`src/rtl/vga_sync_gen.sv`:
```
// VGA 640x480@60 timing generator: pixel-rate enable, sync-origin counters,
// registered sync/bright decode, frame strobe and frame counter.
module vga_sync_gen #(
    parameter int PIX_DIV = 4,
    parameter int H_SYNC  = 96,
    parameter int H_BP    = 48,
    parameter int H_VIS   = 640,
    parameter int H_FP    = 16,
    parameter int V_SYNC  = 2,
    parameter int V_BP    = 33,
    parameter int V_VIS   = 480,
    parameter int V_FP    = 10
) (
    input  logic       clk,
    input  logic       rst,
    output logic       pix_en,
    output logic [9:0] hCount,
    output logic [9:0] vCount,
    output logic       hSync,
    output logic       vSync,
    output logic       bright,
    output logic       frame_start,
    output logic [7:0] frame_cnt
);

    localparam int H_TOTAL = H_SYNC + H_BP + H_VIS + H_FP;
    localparam int V_TOTAL = V_SYNC + V_BP + V_VIS + V_FP;

    if (H_TOTAL > 1024 || V_TOTAL > 1024) begin : g_bad_total
        $error("vga_sync_gen: H_TOTAL/V_TOTAL must not exceed 1024");
    end
    if (PIX_DIV < 1 || PIX_DIV > 16) begin : g_bad_div
        $error("vga_sync_gen: PIX_DIV must be in 1..16");
    end

    localparam logic [3:0] DIV_LAST = 4'(PIX_DIV - 1);
    localparam logic [9:0] H_LAST   = 10'(H_TOTAL - 1);
    localparam logic [9:0] V_LAST   = 10'(V_TOTAL - 1);
    localparam logic [9:0] H_SW     = 10'(H_SYNC);
    localparam logic [9:0] V_SW     = 10'(V_SYNC);
    localparam logic [9:0] H_VIS0   = 10'(H_SYNC + H_BP);
    localparam logic [9:0] V_VIS0   = 10'(V_SYNC + V_BP);
    // End bounds are exclusive and may equal 1024, so compare in 11 bits.
    localparam logic [10:0] H_VIS1  = 11'(H_SYNC + H_BP + H_VIS);
    localparam logic [10:0] V_VIS1  = 11'(V_SYNC + V_BP + V_VIS);

    logic [3:0] div;
    logic       h_last;
    logic       v_last;
    logic       wrap;
    logic [9:0] h_nxt;
    logic [9:0] v_nxt;
    logic       h_vis;
    logic       v_vis;

    assign h_last = (hCount == H_LAST);
    assign v_last = (vCount == V_LAST);
    assign wrap   = pix_en && h_last && v_last;

    always_comb begin
        h_nxt = hCount;
        v_nxt = vCount;
        if (pix_en) begin
            h_nxt = h_last ? 10'd0 : hCount + 10'd1;
            if (h_last) begin
                v_nxt = v_last ? 10'd0 : vCount + 10'd1;
            end
        end
    end

    assign h_vis = (h_nxt >= H_VIS0) && ({1'b0, h_nxt} < H_VIS1);
    assign v_vis = (v_nxt >= V_VIS0) && ({1'b0, v_nxt} < V_VIS1);

    always_ff @(posedge clk or posedge rst) begin
        if (rst) begin
            div         <= 4'd0;
            pix_en      <= 1'b0;
            hCount      <= 10'd0;
            vCount      <= 10'd0;
            hSync       <= 1'b0;
            vSync       <= 1'b0;
            bright      <= 1'b0;
            frame_start <= 1'b0;
            frame_cnt   <= 8'd0;
        end else begin
            div         <= (div == DIV_LAST) ? 4'd0 : div + 4'd1;
            pix_en      <= (div == DIV_LAST);
            hCount      <= h_nxt;
            vCount      <= v_nxt;
            // Decoded from next-state counts so they line up with hCount/vCount.
            hSync       <= !(h_nxt < H_SW);
            vSync       <= !(v_nxt < V_SW);
            bright      <= h_vis && v_vis;
            frame_start <= wrap;
            if (wrap) begin
                frame_cnt <= frame_cnt + 8'd1;
            end
        end
    end

endmodule

```
`config.mk`:
```
export PLATFORM = asap7
export DESIGN_NAME = vga_sync_gen
export DESIGN_NICKNAME = d
export VERILOG_FILES = /design/src/rtl/vga_sync_gen.sv
export SDC_FILE = /design/constraint.sdc
export NUM_CORES = 1
export LEC_CHECK = 0
export BUFFER_PORTS_ARGS = -buffer_cell BUFx4_ASAP7_75t_R
export CORE_ASPECT_RATIO = 0.9
export CORE_MARGIN = 2
export CORE_UTILIZATION = 45
export CORNER = BC
export CTS_CLUSTER_SIZE = 12
export DETAILED_ROUTE_END_ITERATION = 7
export GPL_TIMING_DRIVEN = 0
export PLACE_DENSITY_LB_ADDON = 0.2
export SLEW_MARGIN = 20
export SYNTH_ARGS = -nofsm -noshare
export SYNTH_HDL_FRONTEND = slang
export SYNTH_SLANG_ARGS = --single-unit
```
`constraint.sdc`:
```
# times in ps, capacitances in fF
create_clock -name clk -period 250 [get_ports clk]
set_input_delay 37.5 -clock clk [delete_from_list [all_inputs] [get_ports clk]]
set_output_delay 37.5 -clock clk [all_outputs]
set_load 2 [all_outputs]
```
==> results of run 1 <==
repair_timing:
| action | in CTS | in global routing |
|---|---|---|
| pin swaps | 13 | 10 |
| setup buffers | 13 | 4 |
| resized for setup | 4 | 0 |
| endpoints found under the hold margin | 0 | 0 |
| setup endpoints to repair | 6 | 4 |
metal layers:
layer / global-route usage (%) / routed length (um)
M3: 8.27 / 236
M2: 9.93 / 209
M4: 2.52 / 46
M6: 0 / 0
M5: 1.17 / 9
M7: 0 / 0
logic make-up after synthesis:
kind of cell	count (synthesis)	synth area share (%)
AOI/OAI and AO/OA	22	8.43
other	1	0.158
DFF	37	50.7
buffers and inverters	41	6.74
xor gates and xnor gates	22	12.8
and+or+nand+nor	60	21.2
registers in the layout, indices dropped and copies added (netlist names):
register and cells:
div 4, frame_start 1, vCount 10, vSync 1, frame_cnt 8, bright 1, hSync 1, hCount 10
pix_en 1
power by group through the flow:
stage	combinational, mW	clock [mW]	sequential (mW)
after floorplan	0.00870	0	0.130
after global placement	0.00999	0	0.130
after detailed placement	0.0100	0	0.130
after CTS	0.0100	0.121	0.125
after global routing	0.0111	0.127	0.125
final	0.0101	0.119	0.125
path summary, 6_finish.rpt:
kind	end	cells after the start	slack (ps)
worst max-delay path	frame_cnt[6]	8	-0.7
worst min register to register	div[0]	0	41
worst max register to register	frame_cnt[6]	8	-0.7
worst min-delay path	div[0]	0	41
min in group asynchronous	hCount[7]	2	61
max in group asynchronous	vCount[8]	2	155
critical path, cell delays in order (launching register included):
cell and delay, ps:
DFFASRHQNx1 50, OR4x2 36, OR3x1 24, BUFx6f 16, NOR2x2 11, NAND2x2 10, OR4x1 37, OR4x1 30
XNOR2x2 21
final cells by class:
| cell class | count | area [um2] |
|---|---|---|
| clock buffer | 7 | 0.612 |
| inverter | 39 | 1.71 |
| timing repair buffer | 51 | 5.02 |
| fill | 327 | 21.1 |
| multi-input combinational | 104 | 11.8 |
| tie | 37 | 1.62 |
| buffer | 2 | 0.292 |
| sequential | 37 | 14.0 |
| tap | 52 | 1.52 |
placed cells by master, fill, tap and decap left out:
cell type	instances
INVx1	39
DFFASRHQNx1	37
TIEHIx1	37
BUFx4	34
XNOR2x2	18
OR3x1	17
BUFx3	16
OR4x1	9
AO21x1	9
NOR2x1	6
BUFx2	6
OAI21x1	5
OR2x2	5
AND2x2	4
AND3x1	4
BUFx6f	3
NAND2x1	3
AND4x1	3
OR5x1	3
XOR2x2	3
OA21x2	3
OAI22x1	2
NOR3x1	2
OA211x2	2
OR4x2	1
NOR2x2	1
NAND2x2	1
XNOR2x1	1
NAND3x1	1
AO22x1	1
BUFx8	1
==> results.json, run 1 <==
{
  "yosysWarningCount": 1,
  "setup-violations-final": 2,
  "crit_path_end_kind": "flip-flop",
  "core-area_um2": 57.6,
  "insertion_delay_ps": 38,
  "async_reset_ff_share_pct": 100,
  "p_int_uw": 176,
  "max_freq_mhz": 3990,
  "synthCells": 183,
  "grtUsageTotal_pct": 4.46,
  "numClockSinks": 37,
  "netlist_area_um2": 27.7,
  "grt_pass1_wl_um": 815,
  "cp.required_ps": 275,
  "worstHoldPathType": "reg -> reg",
  "powerDensity_nw_per_um2": 6950,
  "period_needed_ps": 251,
  "finalHoldViolCount": 0,
  "crit_type": "reg -> reg",
  "synth_area_leaders": "DFFASRHQNx1, XNOR2x2, INVx1",
  "dr.pass1.iters": 3,
  "relSlewSlack_pct": 29.6,
  "dpl_worst_slack_ps": -15.7,
  "p_sw_share_pct": 30.8,
  "worstPathMaxFanout": 5,
  "clk_pin_slew_ps": 24,
  "final_cells": 329,
  "cts_root_buf": "BUFx2",
  "p_total_uw": 254,
  "num_vias": 1861,
  "post_dp_cell_area_um2": 34.2,
  "power.switching_uw": 78.1,
  "fin_nets": 279,
  "hold_start": "div[0]",
  "place_inst": 305,
  "p_comb_share_pct": 4.0,
  "skew_ps": 3.46,
  "worst_pin_slew_ps": 225,
  "syn_avg_cell_area_um2": 0.151,
  "cap_viol_max_count": 0,
  "drt_iter0_markers": 61,
  "drive_gt1_share_pct": 35.4,
  "clk_path_buf_depth": 2,
  "via_per_inst": 5.66,
  "ys_seq_elements": 37,
  "die_y_um": 11.4,
  "tns_ps": -0.747,
  "synth_common_cells": "INVx1, DFFASRHQNx1, XNOR2x2",
  "crit_start": "hCount[1]",
  "area_delta_synth_final_pct": 32.0,
  "gp_congestion": 0.567,
  "slew_viol_final": 0,
  "hold_buffers": 0,
  "rr_startpoint": "hCount[1]",
  "synth.top_cell.area_share_pct": 50.7,
  "pwr-share-clk_pct": 46.7,
  "hpwlAfterDp_um": 388,
  "initial_core_util_pct": 48.1,
  "final_util_pct": 63.4,
  "wirelength_um": 501,
  "rows": 26,
  "synth_cell_type_count": 28,
  "synth_top_cell_by_area": "DFFASRHQNx1",
  "ys_seq_area_share_pct": 50.7,
  "ant_nets": 0,
  "startpoint_type": "flip-flop",
  "cts_buffers": 5,
  "wl_per_cell_um": 1.52,
  "drc_errors": 0,
  "seq_power_share_pct": 49.3,
  "fin_ws_ps": -0.664,
  "cp.arrival_ps": 276,
  "fin_crit_sh_pct": 100,
  "die-area_um2": 140,
  "ir_drop_mv": 2.45,
  "grt_overflow": 0,
  "io_buffers": 34,
  "status": "finished, violations left",
  "grt_max_degree": 38,
  "hold_slack_ps": 40.8,
  "die_width_um": 12.3,
  "grt_pass1_vias": 1716,
  "final_cell_area_um2": 36.5,
  "num_io_pins": 35,
  "antenna_cells": 0,
  "rsz0062_at_grt": "yes",
  "p_leak_nw": 21.6,
  "violations": "setup timing",
  "yosys.cell_count.top_type": "INVx1",
  "synth_ff_type": "DFFASRHQNx1",
  "htree_levels": 2,
  "cts_tree": "done"
}
(Power assumes the default switching activity.)
==> run 2, diff against run 1 <==
- ABC_AREA: default -> 1
==> results.json, run 2 <==
{
  "worst_pin_slew_ps": 50.9,
  "area_delta_synth_final_pct": 24.9,
  "gp_congestion": 0.542,
  "ant_nets": 0,
  "ff2ff_path_depth": 10,
  "clk_path_buf_depth": 2,
  "fin_ws_ps": 11.2,
  "powerDensity_nw_per_um2": 5960,
  "worstPathMaxFanout": 5,
  "crit_type": "reg -> reg",
  "drive_gt1_share_pct": 31.9,
  "async_reset_ff_share_pct": 100,
  "place_inst": 389,
  "drt_iter0_markers": 29,
  "nFillCells": 424,
  "p_leak_nw": 25.0,
  "antenna_cells": 0,
  "synth_common_cells": "INVx1, DFFASRHQNx1, NAND2x1",
  "final_cell_area_um2": 44.1,
  "ys_seq_area_share_pct": 39.7,
  "hpwlAfterDp_um": 478,
  "final_common_cell": "INVx1",
  "finalHoldViolCount": 0,
  "synth_cell_type_count": 28,
  "max_freq_mhz": 4190,
  "yosysWarningCount": 1,
  "ys_seq_elements": 37,
  "hold_slack_ps": 5.52,
  "synth.top_cell.area_share_pct": 39.7,
  "grt_overflow": 0,
  "num_io_pins": 35,
  "rows": 30,
  "p_total_uw": 263,
  "period_needed_ps": 239,
  "ir_drop_mv": 2.17,
  "skew_ps": 3.48,
  "num_vias": 2254,
  "yosys.cell_count.top_type": "INVx1",
  "htree_levels": 2,
  "top_regs": "hCount (10), vCount (10), frame_cnt (8)",
  "syn_avg_cell_area_um2": 0.137,
  "initial_core_util_pct": 47.0,
  "grt_pass1_wl_um": 1020,
  "die_y_um": 12.4,
  "final_cells": 408,
  "final_util_pct": 58.7,
  "fin_crit_sh_pct": 95.5,
  "setup-violations-final": 0,
  "r2r_slack_ps": 11,
  "cap_viol_max_count": 0,
  "synthCells": 259,
  "status": "finished, final reports clean",
  "die_width_um": 13.3,
  "clk_pin_slew_ps": 27,
  "insertion_delay_ps": 39,
  "post_dp_cell_area_um2": 42.2,
  "synth_top_cell_by_area": "DFFASRHQNx1",
  "numClockSinks": 37,
  "grt_max_degree": 38,
  "netlist_area_um2": 35.4,
  "grt_pass1_vias": 2183,
  "relSlewSlack_pct": 84.1,
  "synth_area_leaders": "DFFASRHQNx1, XOR2x2, NAND2x1",
  "cp.required_ps": 277,
  "die-area_um2": 166,
  "cts_tree": "done",
  "drc_errors": 0,
  "startpoint_type": "flip-flop",
  "fin_nets": 350,
  "slew_viol_final": 0,
  "dr.pass1.iters": 2,
  "core-area_um2": 75.2,
  "grtUsageTotal_pct": 4.65,
  "synth_ff_type": "DFFASRHQNx1",
  "rsz0062_at_grt": "no",
  "via_per_inst": 5.52,
  "crit_path_end_kind": "flip-flop",
  "cts_buffers": 5,
  "hold_buffers": 0,
  "cts_root_buf": "BUFx2",
  "cp.arrival_ps": 266,
  "rr_startpoint": "hCount[4]",
  "wirelength_um": 603,
  "wl_per_cell_um": 1.48,
  "layout_common_cells": "INVx1, DFFASRHQNx1, TIEHIx1",
  "dpl_worst_slack_ps": -2.08,
  "tns_ps": 0,
  "worstHoldPathType": "in -> async",
  "r2r-end": "bright",
  "io_buffers": 34
}
## run 2: cell types whose count changed after synthesis, moves of 5 or more
cell / before / now
AND2x2: 4 / 12
OR4x1: 9 / 1
OR3x1: 17 / 0
OAI21x1: 5 / 12
NOR2x1: 6 / 30
XOR2x2: 3 / 17
INVx1: 39 / 48
INVx2: 0 / 8
NAND2x1: 3 / 31
NAND3x1: 1 / 9
AOI21x1: 0 / 8
XNOR2x2: 18 / 1
NOR2x2: 1 / 6
## run 2: what timing repair did
| action | 4_1_cts | 5_1_grt |
|---|---|---|
| setup buffers | 1 | 9 |
| cloned | 0 | 0 |
| gates resized for setup | 0 | 1 |
| setup endpoints to repair | 1 | 2 |
## run 2: cell type report
| type | count | area (um2) | share of cell area, % |
|---|---|---|---|
| flip-flops and latches | 37 | 14.0 | 31.8 |
| multi-input cells | 161 | 18.4 | 41.7 |
| clock inverters | 1 | 0.0875 | 0.198 |
| inverters | 57 | 2.67 | 6.04 |
| tie cells | 37 | 1.62 | 3.67 |
| clock buffers | 6 | 0.539 | 1.22 |
| well taps | 60 | 1.75 | 3.96 |
| repair buffers | 46 | 4.78 | 10.8 |
| plain buffers | 3 | 0.262 | 0.594 |
## run 2: critical path: stages, from the launching register on
cell,delay [ps]
DFFASRHQNx1,61
NOR2x1,24
NAND3x1,27
INVx1,15
NAND2x1,15
XOR2x2,28
AOI21x1,12
NOR2x1,11
NOR2x1,12
OAI21x1,13
NOR2x2,8
## run 2: worst max-delay path by stage
stage / from / to / slack [ps] / depth (start not counted)
2_1_floorplan: pix_en / bright / 20 / 11
3_3_place_gp: pix_en / bright / -0.2 / 11
3_5_place_dp: pix_en / bright / -2 / 11
4_1_cts: hCount[3] / bright / 0.2 / 10
5_1_grt: hCount[0] / bright / 0.4 / 10
6_report: hCount[4] / bright / 11 / 10
## run 2: logic make-up (layout without fill, tap and decap cells)
logic type	Yosys count	in the layout	share of synthesized area, %
simple gates	112	112	33.4
flops	37	37	39.7
buf+inv	60	113	8.29
compound gates	28	28	8.87
other cells	1	37	0.124
xor+xnor	21	21	9.65
## run 2: power breakdown
| group | switching [mW] | internal, mW |
|---|---|---|
| logic | 0.00996 | 0.00303 |
| registers | 0 | 0.125 |
| clock network | 0.0771 | 0.0477 |
| total | 0.0871 | 0.176 |
## run 2: layer usage
metal	wire [um]	up-vias	global-route usage (%)	share of wire, %
M2	266	1244	10.6	44
M7	0	-	0	0
M3	274	82	9.17	45
M4	46	21	1.83	7.6
M1	-	907	-	-
M5	15	0	0.973	2.5
M6	0	0	0	0
==> run 3, diff against run 2 <==
- SETUP_SLACK_MARGIN: default -> 30.0
- clock period: 250 -> 240 ps (I/O delays scaled with it)
==> results.json, run 3 (synthesized netlist as in run 2, its figures left out) <==
{
  "crit_path_end_kind": "flip-flop",
  "grt_overflow": 0,
  "powerDensity_nw_per_um2": 6050,
  "layout_common_cells": "INVx1, DFFASRHQNx1, TIEHIx1",
  "worstHoldPathType": "reg -> reg",
  "relSlewSlack_pct": 25.8,
  "seqCellArea_um2": 14.0,
  "rows": 30,
  "cts_root_buf": "BUFx2",
  "hold_buffers": 0,
  "cpPeakStageDelay_ps": 51,
  "cpMostUsedCell": "NAND2x1",
  "die_width_um": 13.3,
  "place_inst": 389,
  "final_util_pct": 61.4,
  "crit_type": "reg -> reg",
  "insertion_delay_ps": 40,
  "die-area_um2": 166,
  "htree_levels": 2,
  "grtUsageTotal_pct": 5.02,
  "wl_m4_um": 45,
  "area_delta_synth_final_pct": 30.6,
  "status": "finished, final reports clean",
  "routed-wl-m3_um": 316,
  "slew_viol_final": 0,
  "cts_buffers": 5,
  "cp.arrival_ps": 257,
  "drc_errors": 0,
  "final_cell_area_um2": 46.2,
  "fin_ws_ps": 9.84,
  "final_cells": 427,
  "initial_core_util_pct": 47.0,
  "ir_drop_mv": 1.92,
  "rsz0062_at_grt": "yes",
  "clk_path_buf_depth": 2,
  "gp_congestion": 0.536,
  "wl_m2_um": 280,
  "fin_crit_sh_pct": 95.9,
  "dr.pass1.iters": 2,
  "die_y_um": 12.4,
  "p_leak_nw": 28.3,
  "drt_iter0_markers": 43,
  "post_dp_cell_area_um2": 42.2,
  "grt_pass1_wl_um": 1090,
  "num_vias": 2391,
  "startpoint_type": "flip-flop",
  "skew_ps": 3.58,
  "io_buffers": 34,
  "hpwlAfterDp_um": 480,
  "grt_pass1_vias": 2271,
  "fin_nets": 368,
  "core-area_um2": 75.2,
  "cp.required_ps": 267,
  "top_regs": "hCount (10), vCount (10), frame_cnt (8)",
  "numClockSinks": 37,
  "hold_slack_ps": 36.2,
  "clk_pin_slew_ps": 28,
  "drive_gt1_share_pct": 36.2,
  "antenna_cells": 0,
  "nFillCells": 409,
  "crit_chain": "BUFx3, INVx1, NAND2x1, NOR3x1, NAND2x2, NAND2x1, OR2x2, NAND2x1, NOR2x1, NOR2x1, OAI21x1, NOR2x2",
  "ant_nets": 0,
  "worst_pin_slew_ps": 237,
  "num_io_pins": 35,
  "crit_slowest_cell": "DFFASRHQNx1",
  "period_needed_ps": 230,
  "final_common_cell": "INVx1",
  "cts_tree": "done",
  "max_freq_mhz": 4340,
  "grt_max_degree": 38,
  "finalHoldViolCount": 0,
  "wl_per_cell_um": 1.56,
  "dpl_worst_slack_ps": -3.74,
  "cap_viol_max_count": 0,
  "via_per_inst": 5.60,
  "p_total_uw": 280,
  "worstPathMaxFanout": 5,
  "tns_ps": 0,
  "wirelength_um": 664,
  "multi_input_area_um2": 18.9,
  "setup-violations-final": 0
}
[run 3: path summary, 6_finish.rpt]
check	to	depth (start not counted)	start	slack, ps
setup / recovery	bright	12	hCount[4]	10
hold / removal	div[0]	0	div[0]	36
setup reg to reg	bright	12	hCount[4]	10
hold reg to reg	div[0]	0	div[0]	36
max in group asynchronous	vSync	2	rst	143
min in group asynchronous	frame_cnt[3]	2	rst	57
[run 3: final cells by class]
| cell class | instances | share of cell area [%] |
|---|---|---|
| Multi-Input combinational cell | 162 | 40.8 |
| Sequential cell | 37 | 30.4 |
| Timing Repair Buffer | 63 | 13.6 |
| Inverter | 57 | 5.78 |
| Tap cell | 60 | 3.79 |
| Tie cell | 37 | 3.50 |
| Clock buffer | 6 | 1.17 |
| Buffer | 3 | 0.568 |
| Clock inverter | 2 | 0.347 |
[run 3: critical path: cells and delay by family, from the launching register on]
kind	cells	cell delay (ps)
buf+inv	2	25
simple gates	9	125
flops	1	51
compound gates	1	13
[run 3: metal layers]
metal / part of all wire [%] / vias up / global-route usage [%]
M1: - / 944 / -
M2: 42 / 1341 / 11.3
M3: 48 / 84 / 9.98
M4: 6.8 / 22 / 1.62
M5: 3.2 / 0 / 1.47
M6: 0 / 0 / 0
M7: 0 / - / 0
[run 3: where the power goes]
| part | leakage [nW] | internal, mW | switching, mW |
|---|---|---|---|
| combinational | 24.0 | 0.000553 | 0.0101 |
| sequential | 3.78 | 0.130 | 0 |
| clock | 0.484 | 0.0522 | 0.0861 |
[run 3: repair_timing]
| action | 4_1_cts | 5_1_grt |
|---|---|---|
| endpoints found under the setup margin | 6 | 4 |
| gates cloned | 1 | 0 |
| pin swaps | 6 | 12 |
| setup buffers | 26 | 3 |
| resized for setup | 2 | 5 |
